File: config.mk
export PLATFORM = ihp-sg13g2
export DESIGN_NAME = frequency_meter
export DESIGN_NICKNAME = d
export VERILOG_FILES = /design/src/rtl/frequency_meter.sv
export SDC_FILE = /design/constraint.sdc
export NUM_CORES = 1
export LEC_CHECK = 0
export ABC_AREA = 1
export BUFFER_PORTS_ARGS = -buffer_cell sg13g2_buf_2
export CORE_AREA = 20 20 175 178
export CTS_BUF_LIST = sg13g2_buf_4 sg13g2_buf_8
export CTS_CLUSTER_SIZE = 6
export DETAILED_ROUTE_END_ITERATION = 8
export DIE_AREA = 0 0 195 198
export PLACE_DENSITY = 0.63
export SETUP_SLACK_MARGIN = 0.3
export SYNTH_ARGS = -nofsm -noshare
export SYNTH_HDL_FRONTEND = slang
export SYNTH_SLANG_ARGS = --single-unit
File: constraint.sdc
create_clock -name clk -period 1.2 [get_ports clk]
set_input_delay 0.12 -clock clk [delete_from_list [all_inputs] [get_ports clk]]
set_output_delay 0.12 -clock clk [all_outputs]
set_load 0.05 [all_outputs]
File: src/rtl/frequency_meter.sv
// frequency_meter
//   Counts rising edges of an asynchronous test signal over a fixed gate window of
//   GATE_CYCLES clocks, then converts the count to 5 BCD digits with an iterative
//   double dabble (one bit per clock).
//
// Parameters
//   GATE_CYCLES  gate window length in clk cycles
//   CNT_W        edge counter / result width (2..16); the counter saturates at 2^CNT_W-1
//   SYNC_STAGES  synchronizer depth on sig_in (>= 2)
//
// Ports
//   clk       in   system clock, rising edge
//   rst       in   synchronous active-high reset
//   en        in   block enable; low aborts any measurement without a result
//   start     in   single-shot request, honoured in idle only
//   cont      in   continuous mode, re-arms after every result
//   sig_in    in   asynchronous signal under test
//   busy      out  high while gating or converting
//   freq_cnt  out  last completed edge count
//   bcd       out  last completed count as 5 BCD digits, [19:16] most significant
//   ovf       out  last completed count saturated
//   valid     out  one-cycle pulse when freq_cnt, bcd and ovf update
module frequency_meter #(
   parameter int unsigned GATE_CYCLES = 50000,
   parameter int unsigned CNT_W       = 16,
   parameter int unsigned SYNC_STAGES = 2
) (
   input  logic             clk,
   input  logic             rst,
   input  logic             en,
   input  logic             start,
   input  logic             cont,
   input  logic             sig_in,
   output logic             busy,
   output logic [CNT_W-1:0] freq_cnt,
   output logic [19:0]      bcd,
   output logic             ovf,
   output logic             valid
);

   localparam int unsigned GATE_W = (GATE_CYCLES > 1) ? $clog2(GATE_CYCLES) : 1;
   localparam int unsigned CONV_W = (CNT_W > 1) ? $clog2(CNT_W) : 1;
   localparam logic [GATE_W-1:0] GATE_LAST = GATE_W'(GATE_CYCLES - 1);
   localparam logic [CONV_W-1:0] CONV_LAST = CONV_W'(CNT_W - 1);
   localparam logic [CNT_W-1:0]  CNT_MAX   = '1;

   typedef enum logic [1:0] {StIdle, StGate, StConvert, StDone} state_e;

   state_e                 state_q;
   logic [SYNC_STAGES-1:0] sync_q;
   logic                   edge_q;
   logic [CNT_W-1:0]       cnt_q;
   logic                   ovf_int_q;
   logic [GATE_W-1:0]      gate_q;
   logic [CONV_W-1:0]      conv_q;
   logic [CNT_W-1:0]       dd_bin_q;
   logic [19:0]            dd_bcd_q;

   logic             edge_det;
   logic             arm;
   logic [CNT_W-1:0] cnt_inc;
   logic             ovf_inc;
   logic [19:0]      dd_adj;
   logic [19:0]      dd_bcd_d;

   assign edge_det = sync_q[SYNC_STAGES-1] & ~edge_q;

   // A new window starts from idle on any request, or straight out of done in cont mode.
   assign arm = en & (((state_q == StIdle) & (start | cont)) | ((state_q == StDone) & cont));

   // Saturating edge count; ovf_int only flags an edge that arrived while already at max.
   always_comb begin
      cnt_inc = cnt_q;
      ovf_inc = ovf_int_q;
      if (edge_det) begin
         if (cnt_q == CNT_MAX) begin
            ovf_inc = 1'b1;
         end else begin
            cnt_inc = cnt_q + CNT_W'(1);
         end
      end
   end

   // One double dabble step: add 3 to every digit >= 5, then shift in the next binary bit.
   always_comb begin
      dd_adj = dd_bcd_q;
      for (int i = 0; i < 5; i++) begin
         if (dd_bcd_q[4*i +: 4] >= 4'd5) begin
            dd_adj[4*i +: 4] = dd_bcd_q[4*i +: 4] + 4'd3;
         end
      end
      dd_bcd_d = {dd_adj[18:0], dd_bin_q[CNT_W-1]};
   end

   always_ff @(posedge clk) begin
      if (rst) begin
         state_q   <= StIdle;
         sync_q    <= '0;
         edge_q    <= 1'b0;
         cnt_q     <= '0;
         ovf_int_q <= 1'b0;
         gate_q    <= '0;
         conv_q    <= '0;
         dd_bin_q  <= '0;
         dd_bcd_q  <= '0;
         busy      <= 1'b0;
         valid     <= 1'b0;
         freq_cnt  <= '0;
         bcd       <= '0;
         ovf       <= 1'b0;
      end else begin
         sync_q <= {sync_q[SYNC_STAGES-2:0], sig_in};
         edge_q <= sync_q[SYNC_STAGES-1];
         valid  <= 1'b0;

         if (!en) begin
            // Abort: results from the previous measurement are left untouched.
            state_q <= StIdle;
            busy    <= 1'b0;
         end else if (arm) begin
            state_q   <= StGate;
            cnt_q     <= '0;
            ovf_int_q <= 1'b0;
            gate_q    <= '0;
            busy      <= 1'b1;
         end else begin
            case (state_q)
               StGate: begin
                  cnt_q     <= cnt_inc;
                  ovf_int_q <= ovf_inc;
                  gate_q    <= gate_q + GATE_W'(1);
                  if (gate_q == GATE_LAST) begin
                     // The last gate cycle's edge is included in the captured value.
                     state_q  <= StConvert;
                     dd_bin_q <= cnt_inc;
                     dd_bcd_q <= '0;
                     conv_q   <= '0;
                  end
               end
               StConvert: begin
                  dd_bcd_q <= dd_bcd_d;
                  dd_bin_q <= {dd_bin_q[CNT_W-2:0], 1'b0};
                  conv_q   <= conv_q + CONV_W'(1);
                  if (conv_q == CONV_LAST) begin
                     state_q  <= StDone;
                     busy     <= 1'b0;
                     valid    <= 1'b1;
                     freq_cnt <= cnt_q;
                     ovf      <= ovf_int_q;
                     bcd      <= dd_bcd_d;
                  end
               end
               StDone:  state_q <= StIdle;
               default: state_q <= StIdle;
            endcase
         end
      end
   end

endmodule
==> impl_metrics.ini, run 1 <==
[outcome]
status = finished, violations left
violations = max-fanout violations, negative setup slack

[sta]
period_share = 1.122
fmax_ghz = 0.7424
setup_viol = 59
relSlewSlack = 0.8938
drv_fanout = 1
finalClockSkew_ps = 8.785
timing.final.ws_setup_ps = -146.9
worst_slew_pin_slew_ps = 266.2
slew_violations = 0
final_hold_viol_count = 0
rsz0062_at_grt = yes
whs_ps = 59.45
layout_min_cycle_time_ps = 1347

[cts]
clkSinkCount = 117
clockBufferDepth = 3
clk_latency_ps = 300
cts_tree = built
cts_htree_levels = 5
clkTransAtPathRegs_ps = 20
cts-buffers-inserted = 49
cts_root_buf = buf_8

[global_route]
overflow = 0
grt_pass1_vias = 5807
antenna_found_initial = 0
track_usage = 0.07741
grt_max_degree = 17
grt_pass1_wl_mm = 35.47

[synthesis]
synth_top_cells_by_area = dfrbpq_1, a21oi_1, nand2_1
syn_area_per_cell_sq_um = 15.40
yosysUniqueCellTypes = 29
synthCells = 675
ys_seq_elements = 117
ys_warn_count = 1
synth_area_sq_um = 10390
synth_top_area_share = 0.5515
yosysTopAreaCell = dfrbpq_1
seq_area_frac_synth = 0.5515

[pwr]
p_int_mw = 8.435
vdd_ir_drop_max_v = 0.01232
clockPowerShare = 0.439
p_sw_mw = 1.581
p_comb_frac = 0.030
power_frac_seq = 0.531
p_leak_nw = 615.8
power.density_nw_per_um2 = 630.0
p_sw_frac = 0.1578

[worst_setup_path]
crit_chain = nand3_1 > buf_2 > nor4_2 > nand3_1 > buf_2 > o21ai_1 > a21oi_1 > a21oi_1
cp_data_required_time_ps = 1370
r2r-end = dd_bin_q[2]$_SDFFE_PP0P_
crit_fanout = 3
end_kind = register
r2r_setup_slack_ps = -150
timing.rr.start = cnt_q[3]$_SDFFE_PP0P_
crit_slowest_cell = dfrbpq_2
crit_cells = 8
r2r.worst_path.cells = 8
cp_num_buf_inv = 2
path_delay_family = simple AND/OR/NAND/NOR gates
cp-start-kind = register
crit_arrival_ps = 1520
max_stage_delay_ps = 180
criticalPathCategory = reg -> reg

[place]
pre_cts_slack_ps = -106.9
place_hpwl_mm = 15.02
gp_congestion = 0.5039
io_buffer_count = 44

[min_path]
min_path_type = in -> reg
hp-start = en
min_to = state_q[0]$_SDFFE_PP0P_
hold_depth = 3

[layout]
syn_to_final_growth_pct = 52.97
n_fill_cell = 1188
fin_nets = 1085
layout-drive-gt1-share = 0.3382
diodes = 0
final_common_cell = buf_1
layout_common_cells = buf_1, tiehi, dfrbpq_1

[drt]
ant_nets = 0
drt_iter0_drc = 238
viasPerCell = 5.154
vias = 5623
drc = 0
wl_per_cell_um = 20.14
drt_wl_total_mm = 21.97
drtPass1Iterations = 4

[floorplanning]
die_x_um = 195
die_y_um = 198
rows = 41
fp.coreArea_sq_um = 23950
taps = 0
die-area_sq_um = 38610
pin_count = 45
start_util = 0.4339

[job]
maxCapViolCount = 0
[through the flow]
stage	setup TNS [ps]	power [mW]	utilization	std cells	instance area [sq um]
2_1_floorplan	-289.8	5.508	-	791	11650
3_3_place_gp	-1308	5.578	0.5384	940	12900
3_5_place_dp	-2978	5.581	0.5384	940	12900
4_1_cts	-918.6	10.04	0.6474	1074	15510
5_1_grt	-10860	10.32	0.6637	1091	15900
6_report	-4238	10.02	0.6637	1091	15900
[worst reg2reg max path, delay by kind of cell (launching register included)]
family,cells,stage delay (ps)
AND/OR/NAND/NOR,3,470
AO/OA/AOI/OAI,3,290
flip-flops,1,180
buffers and inverters,2,270
[power groups by stage]
stage,clock network (mW),registers [mW],logic (mW)
3_5_place_dp,0,5.36,0.220
2_1_floorplan,0,5.36,0.146
6_report,4.40,5.32,0.296
3_3_place_gp,0,5.36,0.217
5_1_grt,4.68,5.32,0.325
4_1_cts,4.45,5.32,0.268
[cells in the mapped netlist]
library cell  number
inv_4              1
nand3_1           14
o21ai_1           59
a22oi_1           15
nor3_2             4
nand2_1          109
or2_1              4
nand2b_1           5
nor2b_1            3
buf_2              8
a21oi_1          119
nor2b_2            1
and2_1             4
nor4_1             6
nor2_2             4
xnor2_1           10
a21o_1             4
nand2_2            6
xor2_1             4
inv_1             70
buf_1             25
nor3_1            20
dfrbpq_1         117
nor2_1            55
inv_2              3
buf_8              1
tiehi              1
and3_1             1
nand4_1            2
[area by class of cell]
cell class | instances | area (sq um) | share of cell area
flip-flops and latches | 117 | 5766 | 0.3627
clock buffers | 49 | 1156 | 0.07270
repair buffers | 271 | 2881 | 0.1812
clock inverters | 14 | 76.20 | 0.004793
inverters | 74 | 469.9 | 0.02956
multi-input cells | 449 | 4699 | 0.2956
tie cells | 117 | 849.1 | 0.05341
[how the worst max path moves through the flow]
stage,slack [ps],end,from
after CTS,-60,dd_bin_q[9]$_SDFFE_PP0P_,gate_q[14]$_SDFFE_PP0P_
after floorplan,-90,gate_q[15]$_SDFFE_PP0P_,state_q[1]$_SDFFE_PP0P_
after detailed placement,-110,dd_bcd_q[15]$_SDFFE_PP0P_,gate_q[15]$_SDFFE_PP0P_
after global placement,-60,cnt_q[9]$_SDFFE_PP0P_,cnt_q[7]$_SDFFE_PP0P_
final,-150,dd_bin_q[2]$_SDFFE_PP0P_,cnt_q[3]$_SDFFE_PP0P_
after global routing,-240,dd_bin_q[2]$_SDFFE_PP0P_,cnt_q[3]$_SDFFE_PP0P_
[kinds of logic (layout without fill, tap and decap cells)]
| family | after synthesis | count (layout) | synth area share |
|---|---|---|---|
| other cells | 1 | 117 | 0.0006984 |
| flops | 117 | 117 | 0.5515 |
| xor+xnor | 14 | 14 | 0.01955 |
| simple gates | 238 | 238 | 0.1858 |
| compound gates | 197 | 197 | 0.1759 |
| buf+inv | 108 | 408 | 0.06652 |
[state kept, by name, indices dropped and copies added, names as in the netlist, 2 cells and up]
signal    cells
gate_q       16
sync_q        2
state_q       2
freq_cnt     16
conv_q        4
bcd          20
cnt_q        16
dd_bin_q     16
dd_bcd_q     20
[per-layer routing]
layer,wire length [um],vias up,track usage
Metal5,0,-,0
Metal4,795,0,0.0008145
Metal3,8692,144,0.1127
Metal2,12480,2432,0.2081
Metal1,-,3047,-
[timing repair]
action	4_1_cts	5_1_grt
endpoints found under the setup margin	114	114
resized for setup	135	63
hold buffers	1	0
setup buffers	70	17
pin swaps	62	44
endpoints found under the hold margin	1	0
No activity file was read; power rests on OpenSTA's default activity.
==> inputs of run 2 (changes only) <==
--- a/config.mk
+++ b/config.mk
@@ -14,6 +14,7 @@
 export DIE_AREA = 0 0 195 198
 export PLACE_DENSITY = 0.63
 export SETUP_SLACK_MARGIN = 0.3
+export SKIP_CTS_REPAIR_TIMING = 1
 export SYNTH_ARGS = -nofsm -noshare
 export SYNTH_HDL_FRONTEND = slang
 export SYNTH_SLANG_ARGS = --single-unit
==> impl_metrics.ini, run 2 (synthesized netlist as in run 1, its figures left out) <==
[outcome]
status = finished, violations left
violations = max-fanout violations, negative setup slack

[drt]
dr_wl_metal3_mm = 8.609
metal2Wirelength_mm = 11.96
wl_metal4_um = 469
vias = 5392
highest_layer = Metal4
wl_per_cell_um = 20.19
viasPerCell = 5.175
drt_wl_total_mm = 21.04
drt_iter0_drc = 228
drc = 0
ant_nets = 0
drtPass1Iterations = 4

[cts]
cts-buffers-inserted = 49
clkSinkCount = 117
cts_htree_levels = 5
clkTransAtPathRegs_ps = 30
cts_tree = built
clk_latency_ps = 300
cts_root_buf = buf_8
clockBufferDepth = 3

[layout]
layout-drive-gt1-share = 0.3292
fin_nets = 1036
reg.largest.list = bcd: 20 flops, dd_bcd_q: 20 flops
final_common_cell = buf_1
finish.utilization = 0.6466
final_cell_area_sq_um = 15490
syn_to_final_growth_pct = 49.04
n_fill_cell = 1215
layout_common_cells = buf_1, tiehi, dfrbpq_1
diodes = 0

[place]
place_hpwl_mm = 15.02
postPlaceCellArea_sq_um = 12900
gp_congestion = 0.5039
pre_cts_slack_ps = -106.9
io_buffer_count = 44

[floorplanning]
pin_count = 45
die_x_um = 195
rows = 41
start_util = 0.4339
fp.coreArea_sq_um = 23950
die_y_um = 198
die-area_sq_um = 38610
taps = 0

[pwr]
p_leak_nw = 635.3
p_int_mw = 8.437
p_comb_frac = 0.029
p_sw_mw = 1.588
power.density_nw_per_um2 = 647.2
clockPowerShare = 0.440
vdd_ir_drop_max_v = 0.01749
power_frac_seq = 0.531
p_sw_frac = 0.1584

[global_route]
grt_pass1_vias = 5458
antenna_found_initial = 0
overflow = 0
track_usage = 0.06998
grt_max_degree = 17
grt_pass1_wl_mm = 32.18

[sta]
period_share = 1.130
relSlewSlack = 0.8909
worst_slew_pin_slew_ps = 273.5
slew_violations = 0
fin_tns_setup_ps = -4333
rsz0062_at_grt = yes
drv_fanout = 1
finalClockSkew_ps = 8.424
setup_viol = 55
fmax_ghz = 0.7373
layout_min_cycle_time_ps = 1356
timing.final.ws_setup_ps = -156.3
final_hold_viol_count = 0

[worst_setup_path]
cp-start-kind = register
end_kind = register
max_stage_delay_ps = 190
criticalPathCategory = reg -> reg
cp_data_required_time_ps = 1380
crit_arrival_ps = 1540
crit_fanout = 4
crit_slowest_cell = dfrbpq_1
crit_chain = inv_1 > nor3_2 > buf_1 > inv_2 > o21ai_1 > nand3_1 > buf_1 > buf_8 > buf_8 > o21ai_1 > nor2_1

[job]
maxCapViolCount = 0

[min_path]
min_path_type = in -> reg
==> run 2: changes by cell type in the layout (fill, tap and decap cells not counted), sizes merged <==
cell  delta
buf     -49
==> run 2: power groups by stage <==
stage,Combinational (mW),Sequential [mW],Clock (mW)
2_1_floorplan,0.146,5.36,0
3_3_place_gp,0.217,5.36,0
3_5_place_dp,0.220,5.36,0
4_1_cts,0.221,5.32,4.45
5_1_grt,0.323,5.32,4.68
6_report,0.293,5.32,4.41
==> run 2: layer usage <==
| metal | global-route usage | vias up |
|---|---|---|
| Metal1 | - | 2952 |
| Metal3 | 0.1111 | 96 |
| Metal2 | 0.1766 | 2344 |
| Metal4 | 0 | 0 |
| Metal5 | 0 | - |
==> run 2: worst paths after layout <==
path | cells after the start | slack [ps] | start | to
worst max-delay path | 11 | -160 | gate_q[3]$_SDFFE_PP0P_ | conv_q[3]$_SDFFE_PP0P_
worst min-delay path | 3 | 70 | en | state_q[0]$_SDFFE_PP0P_
worst max register to register | 11 | -160 | gate_q[3]$_SDFFE_PP0P_ | conv_q[3]$_SDFFE_PP0P_
worst min register to register | 1 | 260 | sync_q[0]$_SDFF_PP0_ | sync_q[1]$_SDFF_PP0_
==> run 2: worst max-delay path: cells and delay by family (launching register included) <==
| family | cells | cell delay, ps |
|---|---|---|
| buffers and inverters | 6 | 490 |
| and+or+nand+nor | 3 | 320 |
| DFF | 1 | 190 |
| AOI/OAI and AO/OA | 2 | 250 |
==> run 2: cell type report <==
type | instances | area, sq um | share of cell area
tie | 117 | 849.1 | 0.05482
multi-input combinational | 449 | 4587 | 0.2961
sequential | 117 | 5770 | 0.3725
inverter | 74 | 473.6 | 0.03057
clock buffer | 49 | 1156 | 0.07462
clock inverter | 14 | 76.20 | 0.004920
timing repair buffer | 222 | 2578 | 0.1665
==> run 2: per-stage QoR <==
step,instances,hold slack (ps),power [mW]
floorplan,791,210.1,5.508
global placement,940,249.1,5.578
detailed placement,940,253.8,5.581
CTS,1003,-39.43,9.993
global route,1042,55.77,10.33
finish,1042,65.52,10.03
==> inputs of run 3 (changes only) <==
--- a/config.mk
+++ b/config.mk
@@ -5,14 +5,12 @@
 export SDC_FILE = /design/constraint.sdc
 export NUM_CORES = 1
 export LEC_CHECK = 0
-export ABC_AREA = 1
 export BUFFER_PORTS_ARGS = -buffer_cell sg13g2_buf_2
-export CORE_AREA = 20 20 175 178
+export CORE_AREA = 20 20 186 189
 export CTS_BUF_LIST = sg13g2_buf_4 sg13g2_buf_8
 export CTS_CLUSTER_SIZE = 6
 export DETAILED_ROUTE_END_ITERATION = 8
-export DIE_AREA = 0 0 195 198
-export PLACE_DENSITY = 0.63
+export DIE_AREA = 0 0 206 209
 export SETUP_SLACK_MARGIN = 0.3
 export SKIP_CTS_REPAIR_TIMING = 1
 export SYNTH_ARGS = -nofsm -noshare
==> impl_metrics.ini, run 3 <==
[outcome]
status = finished, violations left
violations = max-fanout violations, negative setup slack

[synthesis]
seq_area_frac_synth = 0.4840
synth_flop_cell = dfrbpq_1
ys_warn_count = 1
synthMuxAreaShare = 0
yosysUniqueCellTypes = 33
yosysMostFrequentCell = dfrbpq_1
synth_comb_area_leader = simple AND/OR/NAND/NOR gates
synth_area_sq_um = 11840
synthCells = 768
yosys-top-cells-count = dfrbpq_1, a21oi_1, nand2_1, nor2_1, o21ai_1
synth_top_area_share = 0.4840
synth-xor-area-share = 0.03064
synth_top_cells_by_area = dfrbpq_1, a21oi_1, o21ai_1
synth-simple-area-share = 0.2494
syn_area_per_cell_sq_um = 15.42
yosysTopAreaCell = dfrbpq_1
ys_seq_elements = 117
synth-compound-area-share = 0.1602

[drt]
wl_metal4_um = 577
drc = 0
vias = 6141
wl_per_cell_um = 22.40
ant_nets = 0
drtPass1Iterations = 4
drt_wl_total_mm = 24.57
dr_wl_metal3_mm = 10.77
viasPerCell = 5.598
metal2Wirelength_mm = 13.22
drt_iter0_drc = 333

[layout]
syn_to_final_growth_pct = 39.30
finish.utilization = 0.5989
n_fill_cell = 1445
fin_nets = 1092
final_common_cell = tiehi
diodes = 0
stdcell_count = 1097
reg.largest.list = bcd: 20 flops, dd_bcd_q: 20 flops
final_cell_area_sq_um = 16500
layout_common_cells = tiehi, buf_1, dfrbpq_1
layout-drive-gt1-share = 0.2908

[sta]
fmax_ghz = 0.7926
slew_violations = 0
finalClockSkew_ps = 13.15
rsz0062_at_grt = yes
whs_ps = 32.12
layout_min_cycle_time_ps = 1262
final_hold_viol_count = 0
period_share = 1.051
relSlewSlack = 0.8904
timing.final.ws_setup_ps = -61.63
setup_viol = 13
worst_slew_pin_slew_ps = 274.8
drv_fanout = 1
fin_tns_setup_ps = -201.8

[worst_setup_path]
startpoint = gate_q[14]$_SDFFE_PP0P_
crit_slowest_cell = dfrbpq_1
crit_arrival_ps = 1450
criticalPathCategory = reg -> reg
r2r.worst_path.cells = 7
crit_chain = nor2b_2 > and2_1 > nand4_1 > buf_4 > buf_8 > a221oi_1 > a21o_1
r2r_setup_slack_ps = -60
max_stage_delay_ps = 200
endpoint = dd_bin_q[13]$_SDFFE_PP0P_
cp_data_required_time_ps = 1380
cp-start-kind = register
r2r-end = dd_bin_q[13]$_SDFFE_PP0P_
crit_fanout = 6
timing.rr.start = gate_q[14]$_SDFFE_PP0P_
end_kind = register

[cts]
clkSinkCount = 117
cts_tree = built
clkTransAtPathRegs_ps = 30
cts-buffers-inserted = 49
cts_root_buf = buf_8
clockBufferDepth = 3
clk_latency_ps = 310
cts_htree_levels = 5

[floorplanning]
rows = 44
fp.coreArea_sq_um = 27540
die_x_um = 206
die_y_um = 209
taps = 0
start_util = 0.4300
die-area_sq_um = 43050
pin_count = 45

[place]
gp_congestion = 0.4726
io_buffer_count = 44
dp_cells = 991
postPlaceCellArea_sq_um = 13680
pre_cts_slack_ps = -3.510
place_hpwl_mm = 17.20

[pwr]
vdd_ir_drop_max_v = 0.01425
power.density_nw_per_um2 = 605.5
power_mw = 9.988
p_leak_nw = 804.3

[global_route]
antenna_found_initial = 0
grt_pass1_wl_mm = 36.48
grt_pass1_vias = 5998
grt_max_degree = 17
track_usage = 0.07160
overflow = 0

[min_path]
min_path_type = in -> reg
hp-start = rst

[job]
maxCapViolCount = 0
run 3: changes by cell type after synthesis, sizes merged, moves of 12 or more:
cell    delta
and2      +15
nor2b     +13
buf       +46
nand4     +20
inv       -60
nand2     -40
nand2b    +18
nor2      +12
a21oi     -22
nand3     +33
run 3: logic make-up (layout without fill, tap and decap cells):
group                     Yosys count  count (layout)
AOI/OAI and AO/OA                 198             198
xor gates and xnor gates           25              25
buffers and inverters              94             307
DFF                               117             117
other                               1             117
and+or+nand+nor                   333             333
run 3: area by class of cell:
type                            instances  area, sq um  share of cell area
Multi-Input combinational cell        556         5773              0.3500
Timing Repair Buffer                  231         2805              0.1700
Sequential cell                       117         5764              0.3494
Clock buffer                           49         1156             0.07006
Inverter                               14        78.02            0.004729
Tie cell                              117        849.1             0.05147
Clock inverter                         13        70.76            0.004289
run 3: worst min-delay path by stage:
stage | end | slack (ps) | cells past startpoint
after floorplan | sync_q[0]$_SDFF_PP0_ | 210 | 1
after global placement | sync_q[0]$_SDFF_PP0_ | 280 | 2
after detailed placement | sync_q[0]$_SDFF_PP0_ | 280 | 2
after CTS | sync_q[0]$_SDFF_PP0_ | -50 | 2
after global routing | dd_bin_q[12]$_SDFFE_PP0P_ | 30 | 2
final | dd_bin_q[12]$_SDFFE_PP0P_ | 30 | 2
run 3: layer usage:
| metal | global-route usage | part of all wire | vias up |
|---|---|---|---|
| Metal1 | - | - | 3282 |
| Metal2 | 0.1723 | 0.54 | 2738 |
| Metal3 | 0.1193 | 0.44 | 121 |
| Metal4 | 0 | 0.023 | 0 |
| Metal5 | 0 | 0 | - |
run 3: worst max-delay path: cells and delay by family, from the launching register on:
kind | cells | cell delay (ps)
AO/OA/AOI/OAI | 2 | 310
buffers and inverters | 2 | 240
flip-flops | 1 | 200
AND/OR/NAND/NOR | 3 | 380
run 3: power breakdown:
group          switching (mW)  internal [mW]  total [mW]
Clock                    1.45           3.01        4.47
Combinational           0.146         0.0730       0.219
Sequential            0.00330           5.30        5.30
